`src/rtl/gtech_deser5.sv`:
```
// Serial-in/parallel-out deserializer with valid/ready on both sides.
// Presents each completed word with a registered all-ones flag.
module gtech_deser5 #(
    parameter int WIDTH     = 5,
    parameter bit MSB_FIRST = 1'b1
) (
    input  logic             CLK,
    input  logic             RST,
    input  logic             SI,
    input  logic             SI_VALID,
    output logic             SI_READY,
    input  logic             FLUSH,
    output logic [WIDTH-1:0] PO,
    output logic             PO_VALID,
    input  logic             PO_READY,
    output logic             ZALL
);

    localparam int CW = (WIDTH > 1) ? $clog2(WIDTH) : 1;
    localparam logic [CW-1:0] LAST = CW'(WIDTH - 1);

    typedef enum logic {
        EMPTY,
        FULL
    } state_t;

    state_t           state;
    state_t           state_nxt;
    logic [CW-1:0]    cnt;
    logic [WIDTH-1:0] sreg;
    logic [WIDTH-1:0] word;
    logic             last;
    logic             take;
    logic             complete;
    logic             drain;

    assign last     = (cnt == LAST);
    assign PO_VALID = (state == FULL);
    // Only the word-completing bit can stall; partial bits always land.
    assign SI_READY = !(last && PO_VALID && !PO_READY);
    assign take     = SI_VALID && SI_READY && !FLUSH;
    assign complete = take && last;
    assign drain    = PO_VALID && PO_READY;
    assign word     = MSB_FIRST ? {sreg[WIDTH-2:0], SI}
                                : {SI, sreg[WIDTH-1:1]};

    always_ff @(posedge CLK or posedge RST) begin
        if (RST) begin
            state <= EMPTY;
        end else begin
            state <= state_nxt;
        end
    end

    always_comb begin
        state_nxt = state;
        unique case (state)
            EMPTY: if (complete) state_nxt = FULL;
            FULL:  if (drain && !complete) state_nxt = EMPTY;
            default: state_nxt = EMPTY;
        endcase
    end

    always_ff @(posedge CLK or posedge RST) begin
        if (RST) begin
            cnt  <= '0;
            sreg <= '0;
            PO   <= '0;
            ZALL <= 1'b0;
        end else if (FLUSH) begin
            cnt  <= '0;
            sreg <= '0;
        end else if (take) begin
            if (last) begin
                PO   <= word;
                ZALL <= &word;
                cnt  <= '0;
                sreg <= '0;
            end else begin
                sreg <= word;
                cnt  <= cnt + 1'b1;
            end
        end
    end

endmodule

```
`config.mk`:
```
export PLATFORM = asap7
export DESIGN_NAME = gtech_deser5
export DESIGN_NICKNAME = d
export VERILOG_FILES = /design/src/rtl/gtech_deser5.sv
export SDC_FILE = /design/constraint.sdc
export NUM_CORES = 1
export LEC_CHECK = 0
export ABC_AREA = 1
export ABC_CLOCK_PERIOD_IN_PS = 290
export BUFFER_PORTS_ARGS = -buffer_cell BUFx3_ASAP7_75t_R
export CAP_MARGIN = 20
export CELL_PAD_IN_SITES_DETAIL_PLACEMENT = 1
export CELL_PAD_IN_SITES_GLOBAL_PLACEMENT = 1
export CORE_AREA = 0.8 0.8 6.3 6.5
export CORNER = TC
export DETAILED_ROUTE_END_ITERATION = 12
export DIE_AREA = 0 0 7.1 7.3
export GPL_ROUTABILITY_DRIVEN = 0
export PLACE_DENSITY_LB_ADDON = 0.1
export RECOVER_POWER = 100
export SYNTH_ARGS = -nofsm -noshare
export SYNTH_HDL_FRONTEND = slang
export SYNTH_SLANG_ARGS = --single-unit
export TNS_END_PERCENT = 100
```
`constraint.sdc`:
```
# times in ps, capacitances in fF
create_clock -name CLK -period 290 [get_ports CLK]
set_input_delay 43.5 -clock CLK [delete_from_list [all_inputs] [get_ports CLK]]
set_output_delay 43.5 -clock CLK [all_outputs]
set_load 3 [all_outputs]
```
`asap7_excerpts/config.mk`:
```
# Excerpt of asap7/config.mk
# A value set with ?= is a default, which the design's own settings replace.
export DONT_USE_CELLS          = *x1p*_ASAP7* *xp*_ASAP7*
export DONT_USE_CELLS          += SDF* ICG*
export IO_PLACER_H             ?= M4
export IO_PLACER_V             ?= M5
export MIN_ROUTING_LAYER       ?= M2
export MIN_CLK_ROUTING_LAYER   ?= M4
export MAX_ROUTING_LAYER       ?= M7
```
`asap7_excerpts/tech.lef`:
```
# Excerpt of asap7/lef/asap7_tech_1x_201209.lef
LAYER M2
  TYPE ROUTING ;
  DIRECTION HORIZONTAL ;
  WIDTH 0.018 ;
  PITCH 0.045 0.036 ;
END M2
LAYER M3
  TYPE ROUTING ;
  DIRECTION VERTICAL ;
  PITCH 0.036 ;
  WIDTH 0.018 ;
END M3
LAYER M4
  TYPE ROUTING ;
  DIRECTION HORIZONTAL ;
  PITCH 0.048 ;
  WIDTH 0.024 ;
END M4
LAYER M5
  TYPE ROUTING ;
  DIRECTION VERTICAL ;
  PITCH 0.048 ;
  WIDTH 0.024 ;
END M5
LAYER M6
  TYPE ROUTING ;
  DIRECTION HORIZONTAL ;
  PITCH 0.064 ;
  WIDTH 0.032 ;
END M6
LAYER M7
  TYPE ROUTING ;
  DIRECTION VERTICAL ;
  PITCH 0.064 ;
  WIDTH 0.032 ;
  TYPE ROUTING ;
  DIRECTION VERTICAL ;
END M7
# Excerpt of asap7/lef/asap7sc7p5t_28_R_1x_220121a.lef
SITE asap7sc7p5t
  CLASS CORE ;
  SIZE 0.054 BY 0.270 ;
END asap7sc7p5t
```
`asap7_excerpts/setRC.tcl`:
```
# Excerpt of asap7/setRC.tcl
# Resistance in kohm and capacitance in fF, per um of wire. Final timing uses extracted values instead.
set_layer_rc -layer M2 -resistance 4.62311E-02 -capacitance 1.84542E-01
set_layer_rc -layer M3 -resistance 3.63251E-02 -capacitance 1.53955E-01
set_layer_rc -layer M4 -resistance 2.03083E-02 -capacitance 1.89434E-01
set_layer_rc -layer M5 -resistance 1.93005E-02 -capacitance 1.71593E-01
set_layer_rc -layer M6 -resistance 1.18619E-02 -capacitance 1.76146E-01
set_layer_rc -layer M7 -resistance 1.25311E-02 -capacitance 1.47030E-01
set_wire_rc -signal -resistance 3.23151E-02 -capacitance 1.73323E-01
set_wire_rc -clock -resistance 5.13971E-02 -capacitance 1.44549E-01
```
`asap7_excerpts/cells.lib`:
```
/* Excerpt of the cell library that the flow read, with its values unchanged. Cells: for some kinds
   of gate, the type with the most instances after synthesis of the first run. Some cells of the
   worst setup path after layout of the first run are included. Delay tables are given for some arcs
   of that path, cut to the rows and columns near its slews and loads. The other tables are samples,
   cut to their first index points. Units and nominal conditions, the same in each file, are given
   once. Other cells, attributes and tables are omitted. */
/* asap7/lib/NLDM/asap7sc7p5t_AO_RVT_TT_nldm_211120.lib.gz */
library (asap7sc7p5t_AO_RVT_TT_nldm_211120) {
  delay_model : table_lookup;
  capacitive_load_unit (1,ff);
  leakage_power_unit : "1pW";
  time_unit : "1ps";
  voltage_unit : "1V";
  nom_temperature : 25;
  nom_voltage : 0.7;
  operating_conditions (PVT_0P7V_25C) {
    process : 1;
    temperature : 25;
    voltage : 0.7;
  }
  power_lut_template (power_template_7x7_x1) {
    variable_1 : input_transition_time;
    variable_2 : total_output_net_capacitance;
  }
  cell (AO31x2_ASAP7_75t_R) {
    area : 0.23328;
    leakage_power () {
      value : 216.797;
    }
    pin (Y) {
      direction : output;
      function : "(A1 * A2 * A3) + (B)";
      internal_power () {
        related_pin : "B";
        when : "(!A1 * !A2 * !A3)";
        rise_power (power_template_7x7_x1) {
          index_1 ("5, 10");
          index_2 ("1.44, 2.88, 5.76");
          values ( \
            "0.143009, 0.151412, 0.159097", \
            "0.134089, 0.141969, 0.150946" \
          );
        }
      }
    }
    pin (A1) {
      direction : input;
      capacitance : 1.10756;
      rise_capacitance : 1.09548;
      fall_capacitance : 1.10756;
    }
    pin (A2) {
      direction : input;
      capacitance : 1.03094;
      rise_capacitance : 1.03094;
      fall_capacitance : 1.02899;
    }
    pin (A3) {
      direction : input;
      capacitance : 1.02065;
      rise_capacitance : 1.02065;
      fall_capacitance : 1.01781;
    }
    pin (B) {
      direction : input;
      capacitance : 0.911775;
      rise_capacitance : 0.911775;
      fall_capacitance : 0.910546;
    }
  }
}
/* asap7/lib/NLDM/asap7sc7p5t_INVBUF_RVT_TT_nldm_220122.lib.gz */
library (asap7sc7p5t_INVBUF_RVT_TT_nldm_211120) {
  lu_table_template (delay_template_7x7_x1) {
    variable_1 : input_net_transition;
    variable_2 : total_output_net_capacitance;
  }
  cell (BUFx3_ASAP7_75t_R) {
    area : 0.08748;
    pin (Y) {
      direction : output;
      function : "A";
      timing () {
        related_pin : "A";
        timing_sense : positive_unate;
        timing_type : combinational;
        cell_rise (delay_template_7x7_x1) {
          index_1 ("20, 40, 80");
          index_2 ("1.44, 2.88, 5.76, 11.52");
          values ( \
            "20.3993, 22.7706, 26.961, 34.7612", \
            "25.6271, 28.069, 32.3295, 40.228", \
            "32.6833, 35.2581, 39.5581, 47.4627" \
          );
        }
      }
    }
    pin (A) {
      direction : input;
      capacitance : 0.62959;
      rise_capacitance : 0.62959;
      fall_capacitance : 0.629566;
    }
  }
  cell (INVx1_ASAP7_75t_R) {
    area : 0.04374;
    leakage_power () {
      value : 51.1588;
    }
    pin (Y) {
      direction : output;
      function : "!A";
    }
    pin (A) {
      direction : input;
      capacitance : 0.619928;
      rise_capacitance : 0.619928;
      fall_capacitance : 0.619647;
    }
  }
}
/* asap7/lib/NLDM/asap7sc7p5t_OA_RVT_TT_nldm_211120.lib.gz */
library (asap7sc7p5t_OA_RVT_TT_nldm_211120) {
  cell (OAI21x1_ASAP7_75t_R) {
    area : 0.11664;
    leakage_power () {
      value : 140.085;
    }
    pin (Y) {
      direction : output;
      function : "(!A1 * !A2) + (!B)";
    }
    pin (A1) {
      direction : input;
      capacitance : 1.1124;
      rise_capacitance : 1.1124;
      fall_capacitance : 1.09705;
    }
    pin (A2) {
      direction : input;
      capacitance : 0.952497;
      rise_capacitance : 0.952497;
      fall_capacitance : 0.952422;
    }
    pin (B) {
      direction : input;
      capacitance : 1.25069;
      rise_capacitance : 1.24855;
      fall_capacitance : 1.25069;
    }
  }
}
/* asap7/lib/NLDM/asap7sc7p5t_SEQ_RVT_TT_nldm_220123.lib */
library (asap7sc7p5t_SEQ_RVT_TT_nldm_220123) {
  lu_table_template (delay_template_7x7) {
    variable_1 : input_net_transition;
    variable_2 : total_output_net_capacitance;
  }
  power_lut_template (passive_power_template_7x1) {
    variable_1 : input_transition_time;
  }
  cell (DFFASRHQNx1_ASAP7_75t_R) {
    area : 0.37908;
    leakage_power () {
      value : 288.555;
    }
    pin (QN) {
      direction : output;
      function : "IQN";
      timing () {
        related_pin : "CLK";
        timing_sense : non_unate;
        timing_type : rising_edge;
        cell_fall (delay_template_7x7) {
          index_1 ("10, 20, 40");
          index_2 ("2.88, 5.76");
          values ( \
            "68.9454, 82.3745", \
            "72.3062, 85.7377", \
            "77.9739, 91.4094" \
          );
        }
      }
    }
    pin (CLK) {
      direction : input;
      capacitance : 0.462899;
      rise_capacitance : 0.462899;
      fall_capacitance : 0.461096;
      internal_power () {
        when : "(!D * !RESETN * !SETN * !QN)";
        rise_power (passive_power_template_7x1) {
          index_1 ("5, 10");
          values ( \
            "0.267014, 0.264108" \
          );
        }
      }
    }
    pin (D) {
      direction : input;
      capacitance : 0.561679;
      rise_capacitance : 0.561679;
      fall_capacitance : 0.558755;
    }
    pin (RESETN) {
      direction : input;
      capacitance : 0.73979;
      rise_capacitance : 0.73979;
      fall_capacitance : 0.737324;
    }
    pin (SETN) {
      direction : input;
      capacitance : 1.07945;
      rise_capacitance : 1.07724;
      fall_capacitance : 1.07945;
    }
    ff (IQN,IQNN) {
      clear : "!SETN";
      clocked_on : "CLK";
      next_state : "!D";
      preset : "!RESETN";
    }
  }
}
/* asap7/lib/NLDM/asap7sc7p5t_SIMPLE_RVT_TT_nldm_211120.lib.gz */
library (asap7sc7p5t_SIMPLE_RVT_TT_nldm_211120) {
  lu_table_template (delay_template_7x7_x1) {
    variable_1 : input_net_transition;
    variable_2 : total_output_net_capacitance;
  }
  cell (NAND2x1_ASAP7_75t_R) {
    area : 0.08748;
    leakage_power () {
      value : 91.2355;
    }
    pin (Y) {
      direction : output;
      function : "(!A) + (!B)";
      timing () {
        related_pin : "B";
        timing_sense : negative_unate;
        timing_type : combinational;
        cell_rise (delay_template_7x7_x1) {
          index_1 ("40, 80");
          index_2 ("0.72, 1.44, 2.88");
          values ( \
            "17.7759, 22.5123, 29.8862", \
            "24.1527, 30.6965, 40.686" \
          );
        }
      }
    }
    pin (A) {
      direction : input;
      capacitance : 0.990183;
      rise_capacitance : 0.990183;
      fall_capacitance : 0.953971;
    }
    pin (B) {
      direction : input;
      capacitance : 0.990331;
      rise_capacitance : 0.988843;
      fall_capacitance : 0.990331;
    }
  }
  cell (NAND2x2_ASAP7_75t_R) {
    area : 0.1458;
    pin (Y) {
      direction : output;
      function : "(!A) + (!B)";
      timing () {
        related_pin : "A";
        timing_sense : negative_unate;
        timing_type : combinational;
        cell_rise (delay_template_7x7_x1) {
          index_1 ("40, 80, 160");
          index_2 ("1.44, 2.88, 5.76");
          values ( \
            "21.1904, 25.2834, 32.0861", \
            "28.903, 34.6813, 43.8463", \
            "40.2223, 47.9293, 60.3941" \
          );
        }
      }
    }
    pin (A) {
      direction : input;
      capacitance : 1.92205;
      rise_capacitance : 1.92205;
      fall_capacitance : 1.84754;
    }
    pin (B) {
      direction : input;
      capacitance : 2.03952;
      rise_capacitance : 2.03814;
      fall_capacitance : 2.03952;
    }
  }
  cell (NOR2x2_ASAP7_75t_R) {
    area : 0.1458;
    pin (Y) {
      direction : output;
      function : "(!A * !B)";
      timing () {
        related_pin : "B";
        timing_sense : negative_unate;
        timing_type : combinational;
        cell_fall (delay_template_7x7_x1) {
          index_1 ("10, 20, 40");
          index_2 ("11.52, 23.04");
          values ( \
            "25.9813, 44.7766", \
            "29.4381, 48.2054", \
            "36.6075, 55.2911" \
          );
        }
      }
    }
    pin (A) {
      direction : input;
      capacitance : 1.93079;
      rise_capacitance : 1.86264;
      fall_capacitance : 1.93079;
    }
    pin (B) {
      direction : input;
      capacitance : 2.05083;
      rise_capacitance : 2.05083;
      fall_capacitance : 2.04352;
    }
  }
}
```
* The excerpt's cells in the synthesized netlist of the first run
** Instances and area
- INVx1 :: count 17, area 0.744 µm²
- NAND2x1 :: count 15, area 1.312 µm²
- DFFASRHQNx1 :: count 14, area 5.307 µm²
- OAI21x1 :: count 8, area 0.933 µm²
- AO31x2 :: count 6, area 1.400 µm²
- NOR2x2 :: count 3, area 0.437 µm²
- NAND2x2 :: count 2, area 0.292 µm²
- types not in the excerpt (13) :: count 22, area 2.318 µm²
- all cells :: count 87, area 12.743 µm²

* Worst setup path after layout of the first run, arc by arc
With extracted wires. A load is pins plus wire; the timer also models wire resistance, so a delay can differ from the table's value at that load.
** Start of the path
- Path kind :: register to output
- Launch clock arrival :: 42.4 ps
** Arc by arc
- DFFASRHQNx1 :: arc CLK -> QN, transitions rise -> fall, input wire delay 0.0 ps, input slew 25.7 ps, fanout 4, load 4.58 fF, arc delay 81.6 ps, output arrival 124.1 ps
- NAND2x2 :: arc A -> Y, transitions fall -> rise, input wire delay 0.5 ps, input slew 51.6 ps, fanout 2, load 2.96 fF, arc delay 28.2 ps, output arrival 152.7 ps
- NOR2x2 :: arc B -> Y, transitions rise -> fall, input wire delay 0.2 ps, input slew 29.0 ps, fanout 14, load 14.01 fF, arc delay 35.1 ps, output arrival 188.0 ps
- NAND2x1 :: arc B -> Y, transitions fall -> rise, input wire delay 1.9 ps, input slew 61.7 ps, fanout 1, load 0.72 fF, arc delay 21.2 ps, output arrival 211.1 ps
- BUFx3 :: arc A -> Y, transitions rise -> rise, input wire delay 0.1 ps, input slew 22.4 ps, fanout 1, load 3.12 fF, arc delay 23.6 ps, output arrival 234.8 ps
** At the end point
- Arrival :: 235.0 ps
- Required time :: 246.5 ps
- Slack :: 11.5 ps

==> impl_metrics.env, run 1 <==
export IMPL_outcome="finished clean"
export IMPL_n_fill_cell=230
export IMPL_min_path_cells=3
export IMPL_worstRegToRegCells=4
export IMPL_regToRegSetupSlack_ps=70
export IMPL_syn_avg_cell_area_sq_um=0.146
export IMPL_hpwl_um=153
export IMPL_grtUsageTotal_pct=5.46
export IMPL_r2r_start="cnt[0]"
export IMPL_final_common_cell="INVx1"
export IMPL_seqCellArea_sq_um=5.31
export IMPL_wirelength_um=200
export IMPL_final_cell_mix="INVx1 (17), NAND2x1 (16), DFFASRHQNx1 (14), TIEHIx1 (14), BUFx2 (11)"
export IMPL_grt_start_max_net_pins=15
export IMPL_cts_htree_levels=1
export IMPL_maxSlewViolCount=0
export IMPL_yosysSeqAreaShare_pct=41.6
export IMPL_whs_endpoint="PO[0]"
export IMPL_ant_nets=0
export IMPL_netlist_instances=87
export IMPL_avgViaCountPerCell=4.86
export IMPL_drt_iter0_drc=19
export IMPL_placementRows=21
export IMPL_ys_types=20
export IMPL_maxClockFrequency_mhz=3590
export IMPL_die_h_um=7.30
export IMPL_hold_violations=0
export IMPL_critPathTopFamily="simple AND/OR/NAND/NOR gates"
export IMPL_path_cells="NAND2x2 > NOR2x2 > NAND2x1 > BUFx3"
export IMPL_synth_area_sq_um=12.7
export IMPL_die_w_um=7.10
export IMPL_place_inst=153
export IMPL_nets=125
export IMPL_cts_buffers=3
export IMPL_area_growth_syn_to_layout_pct=22.1
export IMPL_period_minus_slack_ps=279
export IMPL_multi_input_area_sq_um=5.95
export IMPL_cts_sinks=14
export IMPL_ys_warn_count=1
export IMPL_first_pass_iters=3
export IMPL_drive_gt1_share_pct=28.2
export IMPL_grt_setup_unrepaired="no"
export IMPL_ctsHoldBuffers=0
export IMPL_port_buffers=13
export IMPL_clock_latency_ps=42
export IMPL_critPathMaxFanout=14
export IMPL_fin_tns_setup_ps=0
export IMPL_r2r_end="sreg[2]"
export IMPL_drc=0
export IMPL_peakVddDrop_v=0.00339
export IMPL_path_buf_inv=1
export IMPL_power_total_uw=145
export IMPL_core_sq_um=30.9
export IMPL_cts_root_buf="BUFx2"
export IMPL_fin_cells=159
export IMPL_n_antenna_cell=0
export IMPL_setup_viol=0
export IMPL_grt_overflow=0
export IMPL_route_vias_total=773
export IMPL_worstHoldStart="SI"
export IMPL_post_route_period_util_pct=96.0
export IMPL_worst_setup_path_type="reg2out"
export IMPL_maxCapViolCount=0
export IMPL_grt_pass1_wl_um=347
export IMPL_ios=14
export IMPL_worst_pin_slew_ps=118
export IMPL_crit_slowest_cell="DFFASRHQNx1"
export IMPL_crit_arrival_ps=235
export IMPL_wl_per_cell_um=1.26
export IMPL_required_ps=247
export IMPL_synth_seq_cells=14
export IMPL_die_area_sq_um=51.8
export IMPL_cts_buffer_depth=2
export IMPL_grt_pass1_vias=784
export IMPL_p_leak_nw=9.80
export IMPL_startpoint_type="flop"
export IMPL_slowest_delay_ps=82
export IMPL_start_util_pct=41.2
export IMPL_worstSetupEndpointType="output pin"
export IMPL_slew_headroom_pct=63.2
export IMPL_clk_pin_slew_ps=26
export IMPL_pre_cts_ws_ps=52.4
export IMPL_p_per_area_nw_per_um2=9320
export IMPL_cts_tree="done"
export IMPL_fin_skew_ps=3.24
export IMPL_hold_path_class="in2reg"
export IMPL_fin_ws_ps=11.5
==> synthesized netlist by cell type <==
library cell	instances	area (sq um)
NAND2x2	2	0.292
OA21x2	1	0.102
NOR3x2	1	0.292
NAND2x1	15	1.31
BUFx6f	2	0.292
AND3x1	1	0.0875
AO31x2	6	1.40
NAND3x1	1	0.160
AND4x1	1	0.102
DFFASRHQNx1	14	5.31
INVx5	1	0.102
AOI21x1	2	0.233
INVx2	2	0.117
NOR2x1	3	0.262
OR3x1	5	0.437
AO21x1	1	0.0875
TIEHIx1	1	0.0437
NOR2x2	3	0.437
INVx1	17	0.744
OAI21x1	8	0.933
==> worst max-delay path by stage <==
stage / startpoint / endpoint / slack, ps / cells after the start
after detailed placement: cnt[0] / SI_READY / 52 / 4
final: cnt[0] / SI_READY / 11 / 4
after global placement: cnt[0] / SI_READY / 57 / 4
after floorplan: cnt[1] / sreg[3] / 71 / 5
after global routing: cnt[0] / SI_READY / 3 / 4
after CTS: cnt[0] / SI_READY / 0.9 / 4
==> flip-flops by register name, summed over array words and instances (netlist names) <==
| signal | flops |
|---|---|
| PO_VALID | 1 |
| cnt | 3 |
| ZALL | 1 |
| sreg | 4 |
| PO | 5 |
==> area by class of cell <==
cell class	count	share of cell area (%)
multi-input cells	50	38.2
repair buffers	16	8.25
inverters	20	6.19
tie cells	14	3.94
flip-flops and latches	14	34.1
clock buffers	3	1.41
well taps	42	7.87
==> cells by family (layout without fill, tap and decap cells) <==
logic type / count (synthesis) / after routing / share of synthesized area [%]
flops: 14 / 14 / 41.6
buf+inv: 22 / 39 / 9.84
simple gates: 32 / 32 / 26.5
compound gates: 18 / 18 / 21.6
other cells: 1 / 14 / 0.343
==> through the flow <==
step | hold slack (ps) | utilization [%] | area, sq um
4_1_cts | 20.0 | 50.4 | 15.6
6_report | 19.9 | 50.3 | 15.6
3_3_place_gp | 59.7 | 49.7 | 15.4
3_5_place_dp | 60.0 | 49.7 | 15.4
5_1_grt | 19.2 | 50.3 | 15.6
2_1_floorplan | 49.6 | - | 13.3
==> power by group <==
part | switching [mW] | internal, mW | leakage, nW
combinational | 0.0340 | 0.0235 | 7.47
clock | 0.0180 | 0.0107 | 0.205
sequential | 0.00774 | 0.0509 | 2.12
==> worst reg2reg max path, stage by stage, from the launching register on <==
cell         delay (ps)
DFFASRHQNx1          82
NAND2x2              29
NOR2x2               35
OR3x1                46
OAI21x1              10
==> repair_timing <==
action	in CTS	in global routing
setup buffers	0	3
endpoints found under the setup margin	0	1
resized for setup	0	0
==> layer usage <==
layer / track usage, % / vias to the layer above / routed length (um)
M1: - / 318 / -
M2: 11.7 / 423 / 84
M3: 10.7 / 21 / 97
M4: 1.72 / 11 / 10
M5: 2.76 / 0 / 7
M6: 0 / 0 / 0
M7: 0 / - / 0
(Power assumes the default switching activity.)
==> run 2: changes to the inputs <==
Settings changed: GPL_TIMING_DRIVEN from default to 0.
==> impl_metrics.env, run 2 (synthesis results as in run 1) <==
export IMPL_outcome="finished clean"
export IMPL_start_util_pct=41.2
export IMPL_hold_path_class="in2reg"
export IMPL_hold_violations=0
export IMPL_maxClockFrequency_mhz=3670
export IMPL_grtUsageTotal_pct=5.82
export IMPL_p_per_area_nw_per_um2=10100
export IMPL_required_ps=247
export IMPL_drt_iter0_drc=7
export IMPL_fin_tns_setup_ps=0
export IMPL_largest_register="PO"
export IMPL_cts_root_buf="BUFx2"
export IMPL_cts_buffer_depth=2
export IMPL_regToRegSetupSlack_ps=41
export IMPL_top_regs="PO: 5 flops, sreg: 4 flops, cnt: 3 flops"
export IMPL_grt_pass1_wl_um=364
export IMPL_hpwl_um=170
export IMPL_grt_pass1_vias=837
export IMPL_r2r_end="sreg[1]"
export IMPL_grt_setup_unrepaired="no"
export IMPL_die_w_um=7.10
export IMPL_area_growth_syn_to_layout_pct=25.9
export IMPL_largest_reg_flops=5
export IMPL_placementRows=21
export IMPL_cts_htree_levels=1
export IMPL_nets=128
export IMPL_r2r_start="PO_VALID"
export IMPL_ant_nets=0
export IMPL_drc=0
export IMPL_clk_pin_slew_ps=26
export IMPL_cts_tree="done"
export IMPL_critPathMaxFanout=10
export IMPL_crit_start="cnt[0]"
export IMPL_crit_arrival_ps=229
export IMPL_startpoint_type="flop"
export IMPL_p_leak_nw=10.5
export IMPL_period_minus_slack_ps=273
export IMPL_slew_headroom_pct=62.4
export IMPL_setup_viol=0
export IMPL_core_sq_um=30.9
export IMPL_final_core_util_pct=51.9
export IMPL_final_common_cell="INVx1"
export IMPL_worstRegToRegCells=5
export IMPL_route_vias_total=797
export IMPL_port_buffers=13
export IMPL_drive_gt1_share_pct=28.9
export IMPL_postCtsSetupRepairBufs=1
export IMPL_fin_skew_ps=3.06
export IMPL_final_cell_mix="INVx1 (18), NAND2x1 (16), DFFASRHQNx1 (14), TIEHIx1 (14), BUFx2 (11)"
export IMPL_cts_sinks=14
export IMPL_avgViaCountPerCell=4.89
export IMPL_grt_start_max_net_pins=15
export IMPL_n_antenna_cell=0
export IMPL_timing_critical_path_to="SI_READY"
export IMPL_peakVddDrop_v=0.00537
export IMPL_maxSlewViolCount=0
export IMPL_wl_per_cell_um=1.27
export IMPL_die_h_um=7.30
export IMPL_worst_pin_slew_ps=120
export IMPL_cts_buffers=3
export IMPL_post_route_period_util_pct=94.0
export IMPL_wirelength_um=207
export IMPL_ios=14
export IMPL_ctsHoldBuffers=0
export IMPL_die_area_sq_um=51.8
export IMPL_maxCapViolCount=0
export IMPL_first_pass_iters=3
export IMPL_ctsResizeCount=0
export IMPL_worstSetupEndpointType="output pin"
export IMPL_clock_latency_ps=43
export IMPL_worst_setup_path_type="reg2out"
export IMPL_grt_overflow=0
[run 2: worst max-delay path, stage by stage, from the launching register on]
cell         delay, ps
DFFASRHQNx1         63
BUFx6f              25
NAND2x2             16
NOR2x2              17
BUFx6f              27
NAND2x1             12
BUFx3               23
[run 2: worst min path at each step]
| stage | end | slack, ps | start | cells past startpoint |
|---|---|---|---|---|
| final | PO[0] | 19 | SI | 3 |
| after global routing | PO[0] | 17 | SI | 3 |
| after CTS | PO[0] | 18 | SI | 3 |
| after detailed placement | sreg[0] | 60 | sreg[0] | 1 |
| after global placement | sreg[1] | 60 | sreg[1] | 1 |
| after floorplan | PO[0] | 50 | SI | 2 |
[run 2: through the flow]
| step | std cells | area [sq um] | setup slack [ps] | hold slack, ps | power (mW) |
|---|---|---|---|---|---|
| floorplan | 100 | 13.3 | 71.1 | 49.6 | 0.107 |
| global placement | 155 | 15.7 | 54.8 | 60.0 | 0.122 |
| detailed placement | 155 | 15.7 | 51.7 | 60.3 | 0.124 |
| CTS | 160 | 16.2 | 8.67 | 17.9 | 0.165 |
| global route | 163 | 16.0 | 5.81 | 16.9 | 0.171 |
| finish | 163 | 16.0 | 17.4 | 19.1 | 0.162 |
[run 2: cell type report]
| class | count | area, sq um |
|---|---|---|
| Buffer | 2 | 0.292 |
| Clock buffer | 4 | 0.394 |
| Fill cell | 233 | 14.9 |
| Inverter | 20 | 0.948 |
| Multi-Input combinational cell | 50 | 5.89 |
| Sequential cell | 14 | 5.31 |
| Tap cell | 42 | 1.22 |
| Tie cell | 14 | 0.612 |
| Timing Repair Buffer | 17 | 1.37 |
[run 2: power breakdown]
part / internal [mW] / switching (mW) / leakage, nW / total, mW
logic: 0.0275 / 0.0355 / 7.96 / 0.0630
registers: 0.0509 / 0.00700 / 2.12 / 0.0579
clock network: 0.0221 / 0.0190 / 0.443 / 0.0411
[run 2: routing by layer]
layer	global-route usage, %	vias up	routed length [um]
M3	11.9	19	105
M4	1.39	10	7
M2	12.2	443	86
M6	0	0	0
M1	-	325	-
M7	0	-	0
M5	3.02	0	8
==> run 3: changes to the inputs <==
Settings changed: ABC_AREA 1 to 0, CORE_AREA 0.8 0.8 6.3 6.5 to 0.8 0.8 6 6.2, DIE_AREA 0 0 7.1 7.3 to 0 0 6.8 7, GPL_TIMING_DRIVEN 0 to 1.
==> impl_metrics.env, run 3 <==
export IMPL_die_w_um=6.80
export IMPL_ios=14
export IMPL_maxCapViolCount=0
export IMPL_fin_skew_ps=3.71
export IMPL_placementRows=19
export IMPL_worstSetupEndpointType="output pin"
export IMPL_worst_setup_path_type="reg2out"
export IMPL_drt_iter0_drc=6
export IMPL_post_route_period_util_pct=94.4
export IMPL_largest_register="PO"
export IMPL_startpoint_type="flop"
export IMPL_synth_ff_type="DFFASRHQNx1"
export IMPL_start_util_pct=40.6
export IMPL_synth_comb_area_leader="compound AO/OA/AOI/OAI gates"
export IMPL_grt_start_max_net_pins=15
export IMPL_ctsResizeCount=0
export IMPL_synth_most_common_cell="DFFASRHQNx1"
export IMPL_wirelength_um=198
export IMPL_synthTopCellsByCount="DFFASRHQNx1 (14), INVx1 (13), AOI21x1 (8), OR3x1 (8), AO21x1 (7)"
export IMPL_r2r_start="cnt[0]"
export IMPL_synth_area_sq_um=10.8
export IMPL_avgViaCountPerCell=5.32
export IMPL_cts_root_buf="BUFx2"
export IMPL_cts_tree="done"
export IMPL_syn_avg_cell_area_sq_um=0.142
export IMPL_wl_m4_um=13
export IMPL_port_buffers=13
export IMPL_synth_seq_cells=14
export IMPL_hold_violations=0
export IMPL_p_leak_nw=9.43
export IMPL_worst_pin_slew_ps=118
export IMPL_worstHoldStart="FLUSH"
export IMPL_postCtsSetupRepairBufs=0
export IMPL_required_ps=247
export IMPL_clk_pin_slew_ps=28
export IMPL_outcome="finished clean"
export IMPL_fin_tns_setup_ps=0
export IMPL_ys_warn_count=1
export IMPL_slew_headroom_pct=63.2
export IMPL_peakVddDrop_v=0.00409
export IMPL_min_path_cells=2
export IMPL_nets=109
export IMPL_ys_types=22
export IMPL_period_minus_slack_ps=274
export IMPL_hold_path_class="in2reg"
export IMPL_final_cell_mix="DFFASRHQNx1 (14), TIEHIx1 (14), INVx1 (13)"
export IMPL_maxClockFrequency_mhz=3650
export IMPL_grt_pass1_wl_um=334
export IMPL_synthDominantCellAreaShare_pct=49.2
export IMPL_clock_latency_ps=43
export IMPL_area_growth_syn_to_layout_pct=23.9
export IMPL_core_sq_um=26.6
export IMPL_power_total_uw=107
export IMPL_r2r_end="PO[0]"
export IMPL_netlist_instances=76
export IMPL_cts_sinks=14
export IMPL_p_per_area_nw_per_um2=7980
export IMPL_n_fill_cell=205
export IMPL_crit_arrival_ps=230
export IMPL_netlist_top_cells_area="DFFASRHQNx1 (49%), AOI21x1 (8.6%), OR3x1 (6.5%)"
export IMPL_die_h_um=7
export IMPL_hpwl_um=155
export IMPL_regToRegSetupSlack_ps=24
export IMPL_grt_setup_unrepaired="no"
export IMPL_die_area_sq_um=47.6
export IMPL_drc=0
export IMPL_route_vias_total=745
export IMPL_drive_gt1_share_pct=26.5
export IMPL_grtUsageTotal_pct=5.62
export IMPL_yosysSeqAreaShare_pct=49.2
export IMPL_first_pass_iters=2
export IMPL_dr_wl_m3_um=94
export IMPL_grt_overflow=0
export IMPL_largest_reg_flops=5
export IMPL_ant_nets=0
export IMPL_ys_async_sr_fraction_pct=100
export IMPL_holdWs_ps=10.0
export IMPL_drt_m2_wl_um=85
export IMPL_cts_htree_levels=1
export IMPL_cts_buffer_depth=2
export IMPL_n_antenna_cell=0
export IMPL_maxSlewViolCount=0
export IMPL_cts_buffers=3
export IMPL_synth_compound_area_share_pct=22.2
export IMPL_whs_endpoint="sreg[3]"
export IMPL_worstRegToRegCells=4
export IMPL_critPathMaxFanout=6
export IMPL_synthSimpleGateAreaFrac_pct=17.8
export IMPL_wl_per_cell_um=1.41
export IMPL_setup_viol=0
export IMPL_crit_start="cnt[0]"
export IMPL_yosysTopAreaCell="DFFASRHQNx1"
export IMPL_synth_adder_area_share_pct=0
export IMPL_ctsHoldBuffers=0
export IMPL_synth_xor_xnor_area_share_pct=0
export IMPL_top_regs="PO: 5 flops, sreg: 4 flops, cnt: 3 flops"
export IMPL_grt_pass1_vias=722
## run 3: report_power, final
| part | leakage, nW | switching (mW) | internal (mW) |
|---|---|---|---|
| combinational | 6.64 | 0.0110 | 0.00795 |
| clock | 0.443 | 0.0190 | 0.0221 |
| sequential | 2.35 | 0.00252 | 0.0440 |
## run 3: logic make-up (layout without fill, tap and decap cells)
logic type / after synthesis / in the layout
and+or+nand+nor: 20 / 20
buffers and inverters: 18 / 31
DFF: 14 / 14
AOI/OAI and AO/OA: 23 / 23
other: 1 / 14
## run 3: critical path: stages (launching register included)
cell	delay, ps
DFFASRHQNx1	78
INVx1	26
OR4x1	54
BUFx3	30
## run 3: layer usage
metal  global-route usage (%)  vias to the layer above  part of all wire, %
M1                          -                      292                    -
M2                       12.9                      415                   43
M3                       10.6                       29                   47
M4                       1.96                        9                  6.6
M5                       2.24                        0                  2.5
M6                          0                        0                    0
M7                          0                        -                    0
## run 3: metrics by stage
stage | setup slack (ps) | util (%) | std cells | cell area (sq um)
global route | 7.74 | 50.3 | 140 | 13.4
finish | 16.4 | 50.3 | 140 | 13.4
floorplan | 61.8 | - | 89 | 11.4
detailed placement | 40.4 | 49.5 | 136 | 13.2
CTS | 16.2 | 50.9 | 140 | 13.5
global placement | 42.7 | 49.5 | 136 | 13.2
## run 3: final cells by class
cell class	count	area [sq um]	area share, %
Sequential cell	14	5.31	39.7
Multi-Input combinational cell	43	4.26	31.8
Tap cell	38	1.11	8.29
Timing Repair Buffer	13	1.02	7.63
Inverter	14	0.671	5.02
Tie cell	14	0.612	4.58
Clock buffer	4	0.394	2.94
## run 3: worst max path at each step
stage,endpoint,slack [ps],cells after the start
2_1_floorplan,ZALL,62,5
3_3_place_gp,PO[0],43,4
3_5_place_dp,PO[0],40,4
4_1_cts,SI_READY,16,3
5_1_grt,SI_READY,8,3
6_report,SI_READY,16,3
